[config.mk]
export PLATFORM = ihp-sg13g2
export DESIGN_NAME = regbank_scheduler_flat
export DESIGN_NICKNAME = d
export VERILOG_FILES = /design/src/rtl/regbank_scheduler_if.sv /design/src/rtl/regbank_scheduler.sv /design/src/flat_wrapper.sv
export SDC_FILE = /design/constraint.sdc
export NUM_CORES = 1
export LEC_CHECK = 0
export ABC_AREA = 1
export BUFFER_PORTS_ARGS = -buffer_cell sg13g2_buf_2
export CAP_MARGIN = 0
export CELL_PAD_IN_SITES_DETAIL_PLACEMENT = 0
export CELL_PAD_IN_SITES_GLOBAL_PLACEMENT = 1
export CORE_MARGIN = 24
export CORE_UTILIZATION = 42
export DETAILED_ROUTE_END_ITERATION = 8
export PLACE_DENSITY_LB_ADDON = 0.3
export RECOVER_POWER = 100
export SLEW_MARGIN = 30
export SYNTH_ARGS = -nofsm -noshare
export SYNTH_HDL_FRONTEND = slang
export SYNTH_SLANG_ARGS = --single-unit
[constraint.sdc]
create_clock -name clk -period 2.7 [get_ports clk]
set_input_delay 0.27 -clock clk [delete_from_list [all_inputs] [get_ports clk]]
set_output_delay 0.27 -clock clk [all_outputs]
set_load 0.1 [all_outputs]
[src/rtl/regbank_scheduler_if.sv]
// Issue and writeback channels between the pipeline and regbank_scheduler.
// Requesters drive the master side; the scheduler returns ready/grants on the slave side.
interface regbank_scheduler_if #(
    parameter int unsigned DATA_W = 16,
    parameter int unsigned SEL_W  = 3
);
    logic              iss_valid;
    logic [SEL_W-1:0]  iss_dest;
    logic [SEL_W-1:0]  iss_src1;
    logic [SEL_W-1:0]  iss_src2;
    logic              iss_use_src2;
    logic              iss_ready;

    logic              alu_wb_valid;
    logic [SEL_W-1:0]  alu_wb_dest;
    logic [DATA_W-1:0] alu_wb_data;
    logic              alu_wb_grant;

    logic              mem_wb_valid;
    logic [SEL_W-1:0]  mem_wb_dest;
    logic [DATA_W-1:0] mem_wb_data;
    logic              mem_wb_grant;

    modport master (
        output iss_valid, iss_dest, iss_src1, iss_src2, iss_use_src2,
        output alu_wb_valid, alu_wb_dest, alu_wb_data,
        output mem_wb_valid, mem_wb_dest, mem_wb_data,
        input  iss_ready, alu_wb_grant, mem_wb_grant
    );

    modport slave (
        input  iss_valid, iss_dest, iss_src1, iss_src2, iss_use_src2,
        input  alu_wb_valid, alu_wb_dest, alu_wb_data,
        input  mem_wb_valid, mem_wb_dest, mem_wb_data,
        output iss_ready, alu_wb_grant, mem_wb_grant
    );
endinterface

[src/rtl/regbank_scheduler.sv]
// Busy scoreboard with RAW/WAW issue stall and round-robin arbitration of
// ALU and load writebacks onto the register bank's single write port.
module regbank_scheduler #(
    parameter int unsigned DATA_W = 16,
    parameter int unsigned NREGS  = 8,
    parameter int unsigned SEL_W  = 3
) (
    input  logic              clk,
    input  logic              reset,
    regbank_scheduler_if.slave bus,
    output logic              rb_we,
    output logic [SEL_W-1:0]  rb_destreg_sel,
    output logic [DATA_W-1:0] rb_wdata,
    output logic [NREGS-1:0]  busy,
    output logic [15:0]       stall_count,
    output logic              wb_err
);
    localparam logic PTR_ALU = 1'b0;
    localparam logic PTR_MEM = 1'b1;

    logic              last_grant;
    logic              alu_grant;
    logic              mem_grant;
    logic              wb_fire;
    logic [SEL_W-1:0]  wb_dest;
    logic [DATA_W-1:0] wb_data;
    logic              ready;
    logic              issue_fire;
    logic              stall;
    logic [NREGS-1:0]  busy_nxt;

    // Grants are withheld during reset so held requests survive it.
    always_comb begin
        alu_grant = 1'b0;
        mem_grant = 1'b0;
        if (!reset) begin
            if (bus.alu_wb_valid && bus.mem_wb_valid) begin
                alu_grant = (last_grant == PTR_MEM);
                mem_grant = (last_grant == PTR_ALU);
            end else begin
                alu_grant = bus.alu_wb_valid;
                mem_grant = bus.mem_wb_valid;
            end
        end
    end

    assign wb_fire          = alu_grant | mem_grant;
    assign wb_dest          = alu_grant ? bus.alu_wb_dest : bus.mem_wb_dest;
    assign wb_data          = alu_grant ? bus.alu_wb_data : bus.mem_wb_data;
    assign bus.alu_wb_grant = alu_grant;
    assign bus.mem_wb_grant = mem_grant;

    assign ready = !busy[bus.iss_dest] && !busy[bus.iss_src1]
                   && !(bus.iss_use_src2 && busy[bus.iss_src2]);
    assign bus.iss_ready = ready;
    assign issue_fire    = bus.iss_valid && ready;
    assign stall         = bus.iss_valid && !ready;

    // Clear before set; a same-register collision only arises on an erroneous writeback.
    always_comb begin
        busy_nxt = busy;
        if (wb_fire) begin
            busy_nxt[wb_dest] = 1'b0;
        end
        if (issue_fire) begin
            busy_nxt[bus.iss_dest] = 1'b1;
        end
    end

    always_ff @(posedge clk) begin
        if (reset) begin
            busy           <= '0;
            rb_we          <= 1'b0;
            rb_destreg_sel <= '0;
            rb_wdata       <= '0;
            stall_count    <= '0;
            wb_err         <= 1'b0;
            last_grant     <= PTR_MEM;
        end else begin
            busy  <= busy_nxt;
            rb_we <= wb_fire;
            if (wb_fire) begin
                rb_destreg_sel <= wb_dest;
                rb_wdata       <= wb_data;
                last_grant     <= mem_grant ? PTR_MEM : PTR_ALU;
                if (!busy[wb_dest]) begin
                    wb_err <= 1'b1;
                end
            end
            if (stall && (stall_count != 16'hFFFF)) begin
                stall_count <= stall_count + 16'd1;
            end
        end
    end
endmodule

[src/flat_wrapper.sv]
// flat-port wrapper written by rule: the top's interface ports become plain ports
module regbank_scheduler_flat 
#(
    parameter int unsigned DATA_W = 16,
    parameter int unsigned NREGS  = 8,
    parameter int unsigned SEL_W  = 3
)
  (clk, reset, rb_we, rb_destreg_sel, rb_wdata, busy, stall_count, wb_err, bus_iss_valid, bus_iss_dest, bus_iss_src1, bus_iss_src2, bus_iss_use_src2, bus_alu_wb_valid, bus_alu_wb_dest, bus_alu_wb_data, bus_mem_wb_valid, bus_mem_wb_dest, bus_mem_wb_data, bus_iss_ready, bus_alu_wb_grant, bus_mem_wb_grant);
  regbank_scheduler_if #(.DATA_W(DATA_W), .SEL_W(SEL_W)) bus_i ();
  input  logic clk;
  input  logic reset;
  output logic rb_we;
  output logic [SEL_W-1:0] rb_destreg_sel;
  output logic [DATA_W-1:0] rb_wdata;
  output logic [NREGS-1:0] busy;
  output logic [15:0] stall_count;
  output logic wb_err;
  input wire logic [$bits(bus_i.iss_valid)-1:0] bus_iss_valid;
  input wire logic [$bits(bus_i.iss_dest)-1:0] bus_iss_dest;
  input wire logic [$bits(bus_i.iss_src1)-1:0] bus_iss_src1;
  input wire logic [$bits(bus_i.iss_src2)-1:0] bus_iss_src2;
  input wire logic [$bits(bus_i.iss_use_src2)-1:0] bus_iss_use_src2;
  input wire logic [$bits(bus_i.alu_wb_valid)-1:0] bus_alu_wb_valid;
  input wire logic [$bits(bus_i.alu_wb_dest)-1:0] bus_alu_wb_dest;
  input wire logic [$bits(bus_i.alu_wb_data)-1:0] bus_alu_wb_data;
  input wire logic [$bits(bus_i.mem_wb_valid)-1:0] bus_mem_wb_valid;
  input wire logic [$bits(bus_i.mem_wb_dest)-1:0] bus_mem_wb_dest;
  input wire logic [$bits(bus_i.mem_wb_data)-1:0] bus_mem_wb_data;
  output wire logic [$bits(bus_i.iss_ready)-1:0] bus_iss_ready;
  output wire logic [$bits(bus_i.alu_wb_grant)-1:0] bus_alu_wb_grant;
  output wire logic [$bits(bus_i.mem_wb_grant)-1:0] bus_mem_wb_grant;
  assign bus_i.iss_valid = bus_iss_valid;
  assign bus_i.iss_dest = bus_iss_dest;
  assign bus_i.iss_src1 = bus_iss_src1;
  assign bus_i.iss_src2 = bus_iss_src2;
  assign bus_i.iss_use_src2 = bus_iss_use_src2;
  assign bus_i.alu_wb_valid = bus_alu_wb_valid;
  assign bus_i.alu_wb_dest = bus_alu_wb_dest;
  assign bus_i.alu_wb_data = bus_alu_wb_data;
  assign bus_i.mem_wb_valid = bus_mem_wb_valid;
  assign bus_i.mem_wb_dest = bus_mem_wb_dest;
  assign bus_i.mem_wb_data = bus_mem_wb_data;
  assign bus_iss_ready = bus_i.iss_ready;
  assign bus_alu_wb_grant = bus_i.alu_wb_grant;
  assign bus_mem_wb_grant = bus_i.mem_wb_grant;
  regbank_scheduler #(.DATA_W(DATA_W), .NREGS(NREGS), .SEL_W(SEL_W)) u_core (.clk(clk), .reset(reset), .bus(bus_i), .rb_we(rb_we), .rb_destreg_sel(rb_destreg_sel), .rb_wdata(rb_wdata), .busy(busy), .stall_count(stall_count), .wb_err(wb_err));
endmodule
[ihp-sg13g2_excerpts/config.mk]
# Some lines of ihp-sg13g2/config.mk
# The design's config.mk overrides what is set with ?=.
export DONT_USE_CELLS += \
sg13g2_lgcp_1 \
sg13g2_sighold \
sg13g2_slgcp_1 \
sg13g2_dfrbp_2
export MIN_ROUTING_LAYER    ?= Metal2
export MAX_ROUTING_LAYER    ?= Metal5
[ihp-sg13g2_excerpts/tech.lef]
# Some lines of ihp-sg13g2/lef/sg13g2_tech.lef
LAYER Metal2
  TYPE ROUTING ;
  DIRECTION VERTICAL ;
  PITCH 0.48 ;
  WIDTH 0.20 ;
END Metal2
LAYER Metal3
  TYPE ROUTING ;
  DIRECTION HORIZONTAL ;
  PITCH 0.42 ;
  WIDTH 0.20 ;
END Metal3
LAYER Metal4
  TYPE ROUTING ;
  DIRECTION VERTICAL ;
  PITCH 0.48 ;
  WIDTH 0.20 ;
END Metal4
LAYER Metal5
  TYPE ROUTING ;
  DIRECTION HORIZONTAL ;
  PITCH 0.42 ;
  WIDTH 0.20 ;
END Metal5
# Some lines of ihp-sg13g2/lef/sg13g2_stdcell.lef
SITE CoreSite
  CLASS CORE ;
  SIZE 0.48 BY 3.78 ;
END CoreSite
[ihp-sg13g2_excerpts/setRC.tcl]
# Some lines of ihp-sg13g2/setRC.tcl
# Resistance in kohm and capacitance in pF, per um of wire. Final timing uses extracted values instead.
set_layer_rc -layer Metal2 -resistance 2.53519E-03 -capacitance 1.69121E-04
set_layer_rc -layer Metal3 -resistance 1.54329E-03 -capacitance 1.82832E-04
set_layer_rc -layer Metal4 -resistance 6.31424E-04 -capacitance 1.66454E-04
set_layer_rc -layer Metal5 -resistance 6.84051E-04 -capacitance 8.57431E-05
set_wire_rc -signal -resistance 2.07259E-03 -capacitance 1.73072E-04
set_wire_rc -clock -resistance 2.48603E-03 -capacitance 1.44812E-04
[ihp-sg13g2_excerpts/cells.lib]
/* An excerpt, not the whole library; the values are those that the flow read. It holds, for a
   selection of cell families, the type with the most instances after synthesis of run 1. It also
   covers part of the worst setup path after synthesis of run 1. Some of that path's arcs have their
   delay table, with only the index points near the path's slews and loads. Everything else is left
   out. */
/* ihp-sg13g2/lib/sg13g2_stdcell_typ_1p20V_25C.lib */
library (sg13g2_stdcell_typ_1p20V_25C) {
  delay_model : table_lookup;
  capacitive_load_unit (1,pf);
  leakage_power_unit : "1pW";
  time_unit : "1ns";
  voltage_unit : "1V";
  nom_temperature : 25;
  nom_voltage : 1.2;
  operating_conditions (sg13g2_stdcell_typ_1p20V_25C) {
    process : 1;
    temperature : 25;
    voltage : 1.2;
  }
  lu_table_template (TIMING_DELAY_7x7ds1) {
    variable_1 : input_net_transition;
    variable_2 : total_output_net_capacitance;
  }
  cell (sg13g2_a21oi_2) {
    area : 14.5152;
    pin (Y) {
      direction : "output";
      function : "!((A1*A2)+B1)";
      timing () {
        related_pin : "A1";
        timing_sense : negative_unate;
        timing_type : combinational;
        cell_rise (TIMING_DELAY_7x7ds1) {
          index_1 ("0.0186, 0.0966");
          index_2 ("0.001, 0.0468");
          values ( \
            "0.0426892, 0.17852", \
            "0.0672979, 0.210893" \
          );
        }
      }
    }
    pin (A1) {
      direction : "input";
      capacitance : 0.00581304;
    }
    pin (A2) {
      direction : "input";
      capacitance : 0.00608028;
    }
    pin (B1) {
      direction : "input";
      capacitance : 0.00564011;
    }
  }
  cell (sg13g2_buf_8) {
    area : 23.5872;
    pin (X) {
      direction : "output";
      function : "A";
      timing () {
        related_pin : "A";
        timing_sense : positive_unate;
        timing_type : combinational;
        cell_rise (TIMING_DELAY_7x7ds1) {
          index_1 ("0.0186, 0.0966");
          index_2 ("0.001, 0.1872");
          values ( \
            "0.0558704, 0.128711", \
            "0.0936785, 0.167695" \
          );
        }
      }
    }
    pin (A) {
      direction : "input";
      capacitance : 0.00856578;
    }
  }
  cell (sg13g2_dfrbpq_1) {
    area : 48.9888;
    cell_leakage_power : 510.516;
    pin (Q) {
      direction : "output";
      function : "IQ";
      timing () {
        related_pin : "CLK";
        timing_sense : non_unate;
        timing_type : rising_edge;
        cell_rise (TIMING_DELAY_7x7ds1) {
          index_1 ("0.0186, 0.0966");
          index_2 ("0.108, 0.18");
          values ( \
            "0.456284, 0.655461", \
            "0.494267, 0.693571" \
          );
        }
      }
    }
    pin (CLK) {
      direction : "input";
      capacitance : 0.00276968;
    }
    pin (D) {
      direction : "input";
      capacitance : 0.00141962;
    }
    pin (RESET_B) {
      direction : "input";
      capacitance : 0.00508666;
    }
    ff (IQ,IQN) {
      clear : "RESET_B'";
      clocked_on : "CLK";
      next_state : "D";
    }
  }
  cell (sg13g2_inv_1) {
    area : 5.4432;
    cell_leakage_power : 63.0032;
    pin (Y) {
      direction : "output";
      function : "!(A)";
    }
    pin (A) {
      direction : "input";
      capacitance : 0.00286745;
    }
  }
  cell (sg13g2_nand2_1) {
    area : 7.2576;
    cell_leakage_power : 81.2456;
    pin (Y) {
      direction : "output";
      function : "!(A*B)";
    }
    pin (A) {
      direction : "input";
      capacitance : 0.00288593;
    }
    pin (B) {
      direction : "input";
      capacitance : 0.00297812;
    }
  }
  cell (sg13g2_nand2_2) {
    area : 10.8864;
    pin (Y) {
      direction : "output";
      function : "!(A*B)";
      timing () {
        related_pin : "A";
        timing_sense : negative_unate;
        timing_type : combinational;
        cell_rise (TIMING_DELAY_7x7ds1) {
          index_1 ("0.0966, 0.174, 0.3294");
          index_2 ("0.001, 0.0468, 0.078");
          values ( \
            "0.0389719, 0.129352, 0.17423", \
            "0.0479238, 0.162963, 0.213153", \
            "0.0586559, 0.215349, 0.278572" \
          );
        }
        cell_fall (TIMING_DELAY_7x7ds1) {
          index_1 ("0.0186, 0.0966, 0.174, 0.3294, 0.6408");
          index_2 ("0.001, 0.0468, 0.078");
          values ( \
            "0.027759, 0.128487, 0.194985", \
            "0.0486642, 0.169885, 0.237191", \
            "0.0604594, 0.205843, 0.277278", \
            "0.0763355, 0.262417, 0.345925", \
            "0.099341, 0.346731, 0.452737" \
          );
        }
      }
    }
    pin (A) {
      direction : "input";
      capacitance : 0.00559162;
    }
    pin (B) {
      direction : "input";
      capacitance : 0.00571313;
    }
  }
  cell (sg13g2_nor3_2) {
    area : 16.3296;
    pin (Y) {
      direction : "output";
      function : "!(A+B+C)";
      timing () {
        related_pin : "C";
        timing_sense : negative_unate;
        timing_type : combinational;
        cell_rise (TIMING_DELAY_7x7ds1) {
          index_1 ("0.0186, 0.0966, 0.174, 0.3294, 0.6408");
          index_2 ("0.001, 0.0468");
          values ( \
            "0.0462979, 0.253526", \
            "0.0695274, 0.282839", \
            "0.0837911, 0.313448", \
            "0.103388, 0.372808", \
            "0.131708, 0.469908" \
          );
        }
      }
    }
    pin (A) {
      direction : "input";
      capacitance : 0.00575969;
    }
    pin (B) {
      direction : "input";
      capacitance : 0.0057518;
    }
    pin (C) {
      direction : "input";
      capacitance : 0.00557185;
    }
  }
  cell (sg13g2_o21ai_1) {
    area : 9.072;
    cell_leakage_power : 126.64;
    pin (Y) {
      direction : "output";
      function : "!((A1+A2)*B1)";
    }
    pin (A1) {
      direction : "input";
      capacitance : 0.00337155;
    }
    pin (A2) {
      direction : "input";
      capacitance : 0.0033406;
    }
    pin (B1) {
      direction : "input";
      capacitance : 0.00320963;
    }
  }
}
The excerpt's cells in the synthesized netlist of run 1.
Cells by type: nand2_1 (count 66, area 479.0 um2); o21ai_1 (count 51, area 462.7 um2); dfrbpq_1 (count 46, area 2253.5 um2); inv_1 (count 45, area 244.9 um2); nand2_2 (count 8, area 87.1 um2); a21oi_2 (count 5, area 72.6 um2); nor3_2 (count 3, area 49.0 um2); buf_8 (count 1, area 23.6 um2); other types (16) (count 157, area 1384.3 um2); total (count 382, area 5056.7 um2).

Cell delays on the worst setup path before layout of run 1. Ideal clock, no wire load.

Path type: flip-flop to flip-flop. Launch clock arrival: 0.0000 ns.

Arcs: dfrbpq_1 (pins CLK -> Q, edge in and out rise -> rise, input transition 0.0000 ns, fanout 4, output load 0.1146 pF, arc delay 0.4654 ns); nand2_2 (pins A -> Y, edge in and out rise -> fall, input transition 0.4686 ns, fanout 4, output load 0.0164 pF, arc delay 0.1582 ns); nor3_2 (pins C -> Y, edge in and out fall -> rise, input transition 0.1267 ns, fanout 3, output load 0.0110 pF, arc delay 0.1233 ns); nand4_1 (pins A -> Y, edge in and out rise -> fall, input transition 0.1190 ns, fanout 4, output load 0.0142 pF, arc delay 0.2007 ns); nor3_2 (pins C -> Y, edge in and out fall -> rise, input transition 0.2357 ns, fanout 3, output load 0.0110 pF, arc delay 0.1454 ns); nand4_1 (pins A -> Y, edge in and out rise -> fall, input transition 0.1340 ns, fanout 2, output load 0.0090 pF, arc delay 0.1616 ns); nand2_2 (pins A -> Y, edge in and out fall -> rise, input transition 0.1849 ns, fanout 7, output load 0.0265 pF, arc delay 0.1145 ns); buf_8 (pins A -> X, edge in and out rise -> rise, input transition 0.0923 ns, fanout 10, output load 0.0460 pF, arc delay 0.1095 ns); nand2_2 (pins A -> Y, edge in and out rise -> fall, input transition 0.0390 ns, fanout 1, output load 0.0059 pF, arc delay 0.0445 ns); a21oi_2 (pins A1 -> Y, edge in and out fall -> rise, input transition 0.0824 ns, fanout 1, output load 0.0014 pF, arc delay 0.0641 ns).

Data arrival time: 1.5871 ns. Required time: 2.5744 ns. Slack: 0.9873 ns.

==> impl_metrics.csv, run 1 <==
group,metric,value,unit
worst_setup_path,path_cells,"nand2_2, nor3_1, nand4_1, nor3_1, nand4_1, nand2_2, buf_1, buf_1, nand2_1, a21oi_2",
grt,antenna_found_initial,0,
synthesis,synthCells,382,
timing,relSlewSlack,82.3,%
synthesis,ys_ff_latch,46,
flow_run,cap_viol_max_count,0,
worst_setup_path,r2r_slack,0.60,ns
synthesis,ys_seq_area_share,44.6,%
detailed_routing,vias_per_cell,5.12,
die,dieArea,24900,sq um
timing,fanout_violations,0,
place,dp_worst_setup_slack,0.755,ns
finish,final-instance-count-excl-fill,544,
die,start_util,43.7,%
grt,grt_overflow,0,
pwr,ir_drop,4.16,mV
worst_setup_path,regToRegStartpoint,"u_core.stall_count[0]$_SDFFE_PP0P_",
cts,cts_max_path_buffers,2,
worst_setup_path,cp-end-kind,"register",
finish,insertedDiodeCount,0,
min_path,hold_class,"input pin to register",
timing,fin_setup_tns,0,ns
worst_setup_path,critical_path.top_delay_family,"simple AND/OR/NAND/NOR gates",
worst_setup_path,ff2ff_path_depth,10,
timing,rsz0062_at_grt,"no",
detailed_routing,drtAntennaViolNets,0,
grt,grt_max_degree,9,
detailed_routing,vias,2787,
finish,area_growth,25.2,%
finish,design_area,6330,sq um
synthesis,ys_types,24,
place,placedCellCount,533,
cts,cts_made_buffers,9,
timing,hold_viol,0,
worst_setup_path,path_max_fanout,7,
cts,cts_setup_buffers,0,
timing,hold_ws,0.229,ns
timing,finalCritPeriodShare,77.8,%
pwr,power_density,250,nW/um^2
cts,cts_hold_buffers,0,
timing,worst-slew-pin-transition,0.444,ns
detailed_routing,wl_per_cell,21.3,um
finish,num-nets-final,597,
finish,drive_gt1_share,13.4,%
worst_setup_path,crit_buf_inv,2,
cts,post_cts_resized,0,
pwr,p_leak,341,nW
place,gp_congestion,0.518,
grt,grt_pass1_vias,2825,
worst_setup_path,worstSetupPathType,"register to register",
cts,clk_latency,0.23,ns
cts,root_buffer,"buf_4",
worst_setup_path,required,2.80,ns
worst_setup_path,crit_arrival,2.20,ns
die,coreArea,11600,sq um
place,place_area,6300,sq um
place,dp_hpwl,9830,um
cts,cts_sinks,46,
worst_setup_path,crit_start,"u_core.stall_count[0]$_SDFFE_PP0P_",
cts,cts_tree,"done",
timing,fmax,476,MHz
detailed_routing,first_pass_iters,4,
grt,grt_first_pass_wirelength,18000,um
worst_setup_path,crit_end,"u_core.stall_count[4]$_SDFFE_PP0P_",
grt,track_usage,6.50,%
synthesis,syn_avg_cell_area,13.2,sq um
detailed_routing,drtIter0Drc,139,
worst_setup_path,path_depth,10,
status,outcome,"finished clean",
min_path,holdPathStages,3,
die,die_width,158,um
die,fp.dieH,158,um
cts,cts.clk_slew.worst_paths,0.05,ns
worst_setup_path,start_kind,"register",
die,tap-cell-count,0,
cts,h-tree-depth,3,
synthesis,syn-cell-area,5060,sq um
worst_setup_path,slowest_stage,"nand4_1",
timing,fin_worst_skew,0.00611,ns
die,io_pins,101,
timing,report.final.slew_viol_count,0,
place,port_buffers,100,
timing,setup_violations,0,
detailed_routing,wirelength,11600,um
die,rows,28,
worst_setup_path,cp_slowest_stage_delay,0.37,ns
timing,min_period,2.10,ns
synthesis,yosys_warnings,1,
worst_setup_path,r2r_end,"u_core.stall_count[4]$_SDFFE_PP0P_",
timing,setup_ws,0.600,ns
detailed_routing,drc,0,
worst min-delay path by stage:
stage	endpoint	slack (ns)	startpoint
2_1_floorplan	u_core.last_grant$_SDFFE_PP1P_	0.30	u_core.last_grant$_SDFFE_PP1P_
3_3_place_gp	u_core.wb_err$_SDFFE_PP0P_	0.29	u_core.wb_err$_SDFFE_PP0P_
3_5_place_dp	u_core.wb_err$_SDFFE_PP0P_	0.30	u_core.wb_err$_SDFFE_PP0P_
4_1_cts	u_core.rb_wdata[15]$_SDFFE_PP0P_	0.22	bus_mem_wb_data[15]
5_1_grt	u_core.rb_wdata[15]$_SDFFE_PP0P_	0.22	bus_mem_wb_data[15]
6_report	u_core.rb_wdata[15]$_SDFFE_PP0P_	0.23	bus_mem_wb_data[15]
cell usage after synthesis:
cell type  instances  area share, %
o21ai_1           51            9.1
a21oi_2            5            1.4
nand2_1           66            9.5
buf_8              1           0.47
nand3_1           30            5.4
a21oi_1           35            6.3
xnor2_1            4            1.1
buf_4              1           0.29
inv_1             45            4.8
nor3_2             3           0.97
nand2b_1          18            3.2
nor2_2             1           0.22
nand2_2            8            1.7
nand4_1            2           0.43
xor2_1             2           0.57
buf_2              5           0.90
nor2_1            36            5.2
tiehi              1           0.14
dfrbpq_1          46             45
nor2b_1            6            1.1
nor3_1             5           0.90
inv_2              1           0.14
buf_1              9            1.3
a22oi_1            1           0.21
layout make-up:
class,count,area (sq um)
clock inverters,2,10.9
fillers,737,5250
inverters,46,252
repair buffers,122,978
flip-flops and latches,46,2250
multi-input cells,273,2370
clock buffers,9,131
tie cells,46,334
routing by layer:
layer   routed length [um]  vias up  GRT usage, %  share of wire [%]
Metal1                   -     1551             -                  -
Metal2                6760     1192          17.6                 58
Metal3                4580       44          9.32                 39
Metal4                 249        0             0                2.1
Metal5                   0        -             0                  0
cells by family (layout without fill, tap and decap cells):
family / count (synthesis) / count (layout) / synth area share, %
AO/OA/AOI/OAI: 92 / 92 / 17.1
XOR/XNOR: 6 / 6 / 1.72
AND/OR/NAND/NOR: 175 / 175 / 28.6
flip-flops: 46 / 46 / 44.6
buffers and inverters: 62 / 179 / 7.93
other: 1 / 46 / 0.144
worst reg2reg max path: stages (launching register included):
cell      delay (ns)
dfrbpq_1        0.23
nand2_2         0.09
nor3_1          0.19
nand4_1         0.23
nor3_1          0.24
nand4_1         0.37
nand2_2         0.14
buf_1           0.17
buf_1           0.17
nand2_1         0.09
a21oi_2         0.06
flip-flops by register name (all words and copies together) (netlist names):
| register | count |
|---|---|
| u_core.wb_err | 1 |
| u_core.rb_destreg_sel | 3 |
| u_core.busy | 8 |
| u_core.rb_we | 1 |
| u_core.stall_count | 16 |
| u_core.rb_wdata | 16 |
| u_core.last_grant | 1 |
through the flow:
| stage | utilization (%) | power (mW) |
|---|---|---|
| floorplan | - | 1.24 |
| global placement | 54.4 | 1.33 |
| detailed placement | 54.4 | 1.33 |
| CTS | 55.6 | 1.61 |
| global route | 54.6 | 1.64 |
| finish | 54.6 | 1.58 |
layout by cell type, fill, tap and decap left out, types with 2 or more instances in the layout:
master and n:
a21oi_1 35, a21oi_2 5, buf_1 71, buf_2 51, buf_4 9, dfrbpq_1 46, inv_1 47, nand2_1 69
nand2_2 5, nand2b_1 18, nand3_1 30, nand4_1 2, nor2_1 36, nor2b_1 6, nor3_1 7, o21ai_1 51
tiehi 46, xnor2_1 4, xor2_1 2
power by group:
part	internal (mW)	switching [mW]
combinational	0.0729	0.249
clock	0.125	0.151
sequential	0.966	0.0158
(Power assumes the default switching activity.)
==> inputs of run 2 (changes only) <==
--- a/config.mk
+++ b/config.mk
@@ -5,13 +5,13 @@
 export SDC_FILE = /design/constraint.sdc
 export NUM_CORES = 1
 export LEC_CHECK = 0
-export ABC_AREA = 1
+export ABC_AREA = 0
 export BUFFER_PORTS_ARGS = -buffer_cell sg13g2_buf_2
 export CAP_MARGIN = 0
 export CELL_PAD_IN_SITES_DETAIL_PLACEMENT = 0
 export CELL_PAD_IN_SITES_GLOBAL_PLACEMENT = 1
 export CORE_MARGIN = 24
-export CORE_UTILIZATION = 42
+export CORE_UTILIZATION = 41
 export DETAILED_ROUTE_END_ITERATION = 8
 export PLACE_DENSITY_LB_ADDON = 0.3
 export RECOVER_POWER = 100
==> constraint.sdc (replaced) <==
create_clock -name clk -period 2.1 [get_ports clk]
set_input_delay 0.21 -clock clk [delete_from_list [all_inputs] [get_ports clk]]
set_output_delay 0.21 -clock clk [all_outputs]
set_load 0.1 [all_outputs]
==> run 2 against run 1 <==
  * Die area is 3.3% higher
  * Sequential share of layout area is 0.55 points lower
  * Register-to-register slack worse by 0.08 ns
  * Synthesized area is 2.3% higher
  * Via count is 8.3% lower
  * Non-clock buffer count is 1 higher
  * Global-route usage is 0.21 points lower
  * Total power is 24% higher
  * Fmax is 33% higher
  * Flip-flop and latch count stayed put
  * Final cell count is 11% lower
  * Critical endpoint is now u_core.stall_count[10]$_SDFFE_PP0P_
  * Largest cell class unchanged
==> impl_metrics.csv, run 2 <==
group,metric,value,unit
detailed_routing,vias,2557,
finish,layout_common_cells,"71 x buf_1, 59 x nor2_1, 52 x buf_2",
die,coreArea,12300,sq um
synthesis,synthSimpleGateAreaFrac,26.6,%
die,fp.dieH,160,um
pwr,p_clk_share,18.2,%
worst_setup_path,worstSetupPathType,"register to register",
place,gp_congestion,0.514,
synthesis,synth_top_cells_by_area,"dfrbpq_1 44%, mux2_1 11%, nor2_1 8.0%, nor3_1 4.6%, a21oi_1 3.9%",
flow_run,cap_viol_max_count,0,
grt,grt_overflow,0,
worst_setup_path,crit_arrival,1.70,ns
timing,fanout_violations,0,
detailed_routing,vias_per_cell,5.28,
timing,relSlewSlack,82.1,%
finish,insertedDiodeCount,0,
cts,cts_tree,"done",
finish,area_growth,24.3,%
cts,root_buffer,"buf_4",
synthesis,post-synth-top-area-cell,"dfrbpq_1",
synthesis,synthTopCellsByCount,"57 x nor2_1, 46 x dfrbpq_1, 32 x mux2_1, 26 x nor3_1, 22 x a21oi_1",
cts,cts_max_path_buffers,2,
synthesis,synthCells,320,
timing,finalCritPeriodShare,75.2,%
place,port_buffers,100,
finish,mostFrequentLayoutCell,"buf_1",
synthesis,ys_seq_area_share,43.6,%
pwr,ir_drop,3.82,mV
pwr,p_comb_share,18.5,%
timing,fmax,633,MHz
synthesis,synthMuxAreaShare,15.7,%
detailed_routing,first_pass_iters,4,
grt,grt_first_pass_wirelength,18300,um
synthesis,ys_types,35,
pwr,p_sw,0.468,mW
grt,track_usage,6.28,%
finish,final.fill_count,760,
synthesis,synth-compound-area-share,9.19,%
detailed_routing,drc,0,
cts,cts_made_buffers,9,
synthesis,synth_xor_area_share,0,%
pwr,p_int,1.49,mW
worst_setup_path,path_common_cell,"nor3_1",
worst_setup_path,slowest_stage,"nor3_1",
worst_setup_path,critical_path.top_delay_family,"simple AND/OR/NAND/NOR gates",
pwr,swShare,23.8,%
cts,h-tree-depth,3,
synthesis,syn_avg_cell_area,16.2,sq um
pwr,sequentialPowerShare,63.2,%
timing,fin_setup_tns,0,ns
die,rows,29,
grt,grt_pass1_vias,2698,
worst_setup_path,crit_buf_inv,0,
timing,setup_violations,0,
finish,design_area,6430,sq um
detailed_routing,drtAntennaViolNets,0,
cts,cts.clk_slew.worst_paths,0.05,ns
worst_setup_path,cp_slowest_stage_delay,0.27,ns
cts,post_cts_resized,0,
cts,cts_hold_buffers,0,
worst_setup_path,path_max_fanout,7,
pwr,totalPowerFinal,1.96,mW
grt,antenna_found_initial,0,
synthesis,synth_comb_area_leader,"simple AND/OR/NAND/NOR gates",
synthesis,yosysMostFrequentCell,"nor2_1",
worst_setup_path,cp-end-kind,"register",
worst_setup_path,start_kind,"register",
finish,drive_gt1_share,14.5,%
min_path,hold_class,"input pin to register",
timing,report.final.slew_viol_count,0,
finish,final_util,52.4,%
timing,rsz0062_at_grt,"no",
pwr,power_density,305,nW/um^2
worst_setup_path,required,2.22,ns
synthesis,yosys_warnings,1,
timing,worst-slew-pin-transition,0.450,ns
detailed_routing,wl_per_cell,24.4,um
cts,cts_sinks,46,
finish,num-nets-final,537,
synthesis,ys_ff_latch,46,
synthesis,yosys_most_used_dff,"dfrbpq_1",
synthesis,netlist.area_leader.share,43.6,%
place,dp_hpwl,9760,um
die,start_util,42.2,%
detailed_routing,wirelength,11800,um
timing,fin_worst_skew,0.00514,ns
die,io_pins,101,
timing,min_period,1.58,ns
die,dieArea,25700,sq um
place,place_area,6410,sq um
status,outcome,"finished clean",
synthesis,syn-cell-area,5170,sq um
finish,largestRegisters,"u_core.rb_wdata: 16 flops, u_core.stall_count: 16 flops, u_core.busy: 8 flops",
timing,hold_viol,0,
die,die_width,160,um
grt,grt_max_degree,9,
cts,clk_latency,0.23,ns
cts,cts_setup_buffers,0,
worst_setup_path,path_cells,"nand2_1, nor3_1, nand3_1, nand2b_1, nor3_1, mux2_1",
pwr,p_leak,380,nW
die,tap-cell-count,0,
detailed_routing,drtIter0Drc,120,
-- run 2: changes by cell type in the layout (fill, tap and decap cells not counted), moves of 12 or more --
| cell | before | now |
|---|---|---|
| a21oi_1 | 35 | 22 |
| inv_1 | 47 | 17 |
| nand2b_1 | 18 | 4 |
| nand2_1 | 69 | 11 |
| nand3_1 | 30 | 14 |
| mux2_1 | 0 | 32 |
| nor2_1 | 36 | 59 |
| nor2b_1 | 6 | 18 |
| o21ai_1 | 51 | 19 |
| nor3_1 | 7 | 29 |
-- run 2: logic make-up after synthesis --
group	Yosys count
AND/OR/NAND/NOR	154
AO/OA/AOI/OAI	49
flip-flops	46
multiplexers	39
buffers and inverters	31
other	1
-- run 2: layer usage --
layer   global-route usage (%)  share of wire [%]  wire length [um]  vias to the layer above
Metal1                       -                  -                 -                     1440
Metal2                    16.8                 58              6910                     1088
Metal3                    9.23                 40              4770                       29
Metal4                       0                1.2               138                        0
Metal5                       0                  0                 0                        -
-- run 2: final timing paths --
check	from	end	slack, ns	cells after the start
worst max-delay path	u_core.stall_count[0]$_SDFFE_PP0P_	u_core.stall_count[10]$_SDFFE_PP0P_	0.52	6
worst min-delay path	reset	u_core.rb_destreg_sel[2]$_SDFFE_PP0P_	0.15	2
worst max register to register	u_core.stall_count[0]$_SDFFE_PP0P_	u_core.stall_count[10]$_SDFFE_PP0P_	0.52	6
worst min register to register	u_core.stall_count[14]$_SDFFE_PP0P_	u_core.stall_count[14]$_SDFFE_PP0P_	0.31	2
-- run 2: final cells by class --
class | count | area [sq um] | share of cell area, %
Multi-Input combinational cell | 242 | 2620 | 40.8
Clock inverter | 2 | 10.9 | 0.169
Inverter | 16 | 88.9 | 1.38
Clock buffer | 9 | 131 | 2.03
Tie cell | 46 | 334 | 5.19
Timing Repair Buffer | 123 | 987 | 15.4
Sequential cell | 46 | 2250 | 35.1
-- run 2: through the flow --
step | hold WS, ns | worst slack [ns] | instances
2_1_floorplan | 0.317 | 0.407 | 365
3_3_place_gp | 0.301 | 0.635 | 473
3_5_place_dp | 0.303 | 0.623 | 473
4_1_cts | 0.147 | 0.624 | 484
5_1_grt | 0.144 | 0.330 | 484
6_report | 0.146 | 0.520 | 484
-- run 2: worst register-to-register path, delay by kind of cell, from the launching register on --
| family | cells | stage delay [ns] |
|---|---|---|
| muxes | 1 | 0.19 |
| and+or+nand+nor | 5 | 1.06 |
| DFF | 1 | 0.22 |
-- run 2: power by group through the flow --
stage / clock network (mW) / logic, mW / registers (mW)
2_1_floorplan: 0 / 0.150 / 1.38
3_3_place_gp: 0 / 0.373 / 1.26
3_5_place_dp: 0 / 0.375 / 1.26
4_1_cts: 0.377 / 0.376 / 1.24
6_report: 0.358 / 0.363 / 1.24
5_1_grt: 0.407 / 0.392 / 1.24
==> inputs of run 3 (changes only) <==
==> constraint.sdc (replaced) <==
create_clock -name clk -period 1.6 [get_ports clk]
set_input_delay 0.16 -clock clk [delete_from_list [all_inputs] [get_ports clk]]
set_output_delay 0.16 -clock clk [all_outputs]
set_load 0.1 [all_outputs]
==> run 3 against run 2 <==
  * Wire length is 3.0% higher
  * Count of clock-buffer cells in the layout is 4 higher
  * Register-to-register slack worse by 0.30 ns
  * Non-clock buffer count stayed put
  * Worst hold slack worse by 0.031 ns
==> impl_metrics.csv, run 3 (synthesis results as in run 2) <==
group,metric,value,unit
detailed_routing,drc,0,
finish,area_growth,26.2,%
place,port_buffers,100,
worst_setup_path,cp-end-kind,"register",
die,fp.dieH,160,um
detailed_routing,wl_metal3,4860,um
finish,drive_gt1_share,17.8,%
detailed_routing,wirelength,12200,um
cts,cts_tree,"done",
grt,grt_pass1_vias,2784,
cts,cts_sinks,46,
timing,hold_viol,0,
timing,rsz0062_at_grt,"no",
worst_setup_path,worstSetupPathType,"register to register",
worst_setup_path,path_max_fanout,8,
worst_setup_path,slowest_stage,"dfrbpq_1",
place,dp_hpwl,10200,um
worst_setup_path,cp_slowest_stage_delay,0.26,ns
timing,finalCritPeriodShare,86.5,%
place,placedCellCount,473,
timing,report.final.slew_viol_count,0,
cts,cts_made_buffers,9,
finish,mostFrequentLayoutCell,"buf_1",
timing,fin_worst_skew,0.00336,ns
cts,cts_max_path_buffers,2,
die,die_width,160,um
worst_setup_path,path_common_cell,"o21ai_1",
worst_setup_path,required,1.72,ns
grt,grt_first_pass_wirelength,19000,um
cts,h-tree-depth,3,
timing,relSlewSlack,81.5,%
timing,min_period,1.38,ns
timing,fmax,722,MHz
pwr,ir_drop,3.92,mV
detailed_routing,drtAntennaViolNets,0,
worst_setup_path,path_cells,"mux4_1, nor2b_1, o21ai_1, o21ai_1, buf_2, nor4_1, mux2_1",
detailed_routing,wl_per_cell,24.9,um
detailed_routing,metal2_length,7100,um
pwr,p_leak,374,nW
grt,track_usage,6.53,%
detailed_routing,vias,2612,
pwr,power_density,402,nW/um^2
die,io_pins,101,
flow_run,cap_viol_max_count,0,
finish,layout_common_cells,"70 x buf_1, 58 x nor2_1, 55 x buf_2",
cts,clk_latency,0.23,ns
finish,final-instance-count-excl-fill,488,
cts,cts_setup_buffers,0,
worst_setup_path,crit_arrival,1.51,ns
die,coreArea,12300,sq um
timing,hold_ws,0.114,ns
timing,fin_setup_tns,0,ns
worst_setup_path,crit_buf_inv,1,
detailed_routing,first_pass_iters,4,
place,gp_congestion,0.513,
detailed_routing,drtIter0Drc,99,
die,dieArea,25700,sq um
finish,largestRegisters,"u_core.rb_wdata: 16 flops, u_core.stall_count: 16 flops, u_core.busy: 8 flops",
die,start_util,42.2,%
die,rows,29,
detailed_routing,metal4_length,199,um
grt,grt_overflow,0,
finish,num-nets-final,537,
min_path,hold_class,"input pin to register",
detailed_routing,vias_per_cell,5.35,
status,outcome,"finished clean",
worst_setup_path,critical_path.top_delay_family,"multiplexers",
grt,grt_max_degree,9,
worst_setup_path,start_kind,"register",
timing,setup_violations,0,
cts,root_buffer,"buf_4",
timing,worst-slew-pin-transition,0.463,ns
cts,post_cts_resized,0,
cts,cts.clk_slew.worst_paths,0.05,ns
die,tap-cell-count,0,
timing,fanout_violations,0,
cts,cts_hold_buffers,0,
finish,final_util,53.2,%
finish,insertedDiodeCount,0,
grt,antenna_found_initial,0,
run 3: cell count changes in the layout (fill, tap and decap cells not counted), sizes merged:
cell / change
buf: +4
run 3: where the power goes:
part | internal, mW | switching [mW] | total (mW)
Clock | 0.239 | 0.267 | 0.506
Combinational | 0.146 | 0.338 | 0.485
Sequential | 1.61 | 0.0208 | 1.63
Total | 1.99 | 0.626 | 2.62
run 3: cell type report:
type,count,area [sq um]
Fill cell,772,5730
Multi-Input combinational cell,242,2650
Sequential cell,46,2270
Timing Repair Buffer,123,1020
Tie cell,46,334
Clock buffer,13,160
Inverter,16,88.9
Clock inverter,2,10.9
run 3: worst reg2reg max path: cells and delay by family, from the launching register on:
kind | cells | stage delay (ns)
DFF | 1 | 0.26
muxes | 2 | 0.39
and+or+nand+nor | 2 | 0.22
AOI/OAI and AO/OA | 2 | 0.26
buffers and inverters | 1 | 0.14
run 3: metal layers:
layer	share of wire, %	track usage (%)	up-vias
Metal3	40	9.43	34
Metal1	-	-	1438
Metal2	58	17.6	1138
Metal5	0.058	0	-
Metal4	1.6	0	2
run 3: path summary, 6_finish.rpt:
check	cells after the start	from	slack, ns	to
setup / recovery	7	u_core.busy[3]$_SDFF_PP0_	0.22	u_core.stall_count[6]$_SDFFE_PP0P_
hold / removal	2	bus_alu_wb_data[15]	0.11	u_core.rb_wdata[15]$_SDFFE_PP0P_
setup reg to reg	7	u_core.busy[3]$_SDFF_PP0_	0.22	u_core.stall_count[6]$_SDFFE_PP0P_
hold reg to reg	2	u_core.stall_count[8]$_SDFFE_PP0P_	0.31	u_core.stall_count[8]$_SDFFE_PP0P_
run 3: through the flow:
step / power [mW] / cell area [sq um] / setup slack [ns]
global placement: 2.15 / 6450 / 0.265
global route: 2.74 / 6530 / 0.0995
floorplan: 2.01 / 5510 / 0.0436
finish: 2.62 / 6530 / 0.216
detailed placement: 2.15 / 6450 / 0.233
CTS: 2.66 / 6620 / 0.268
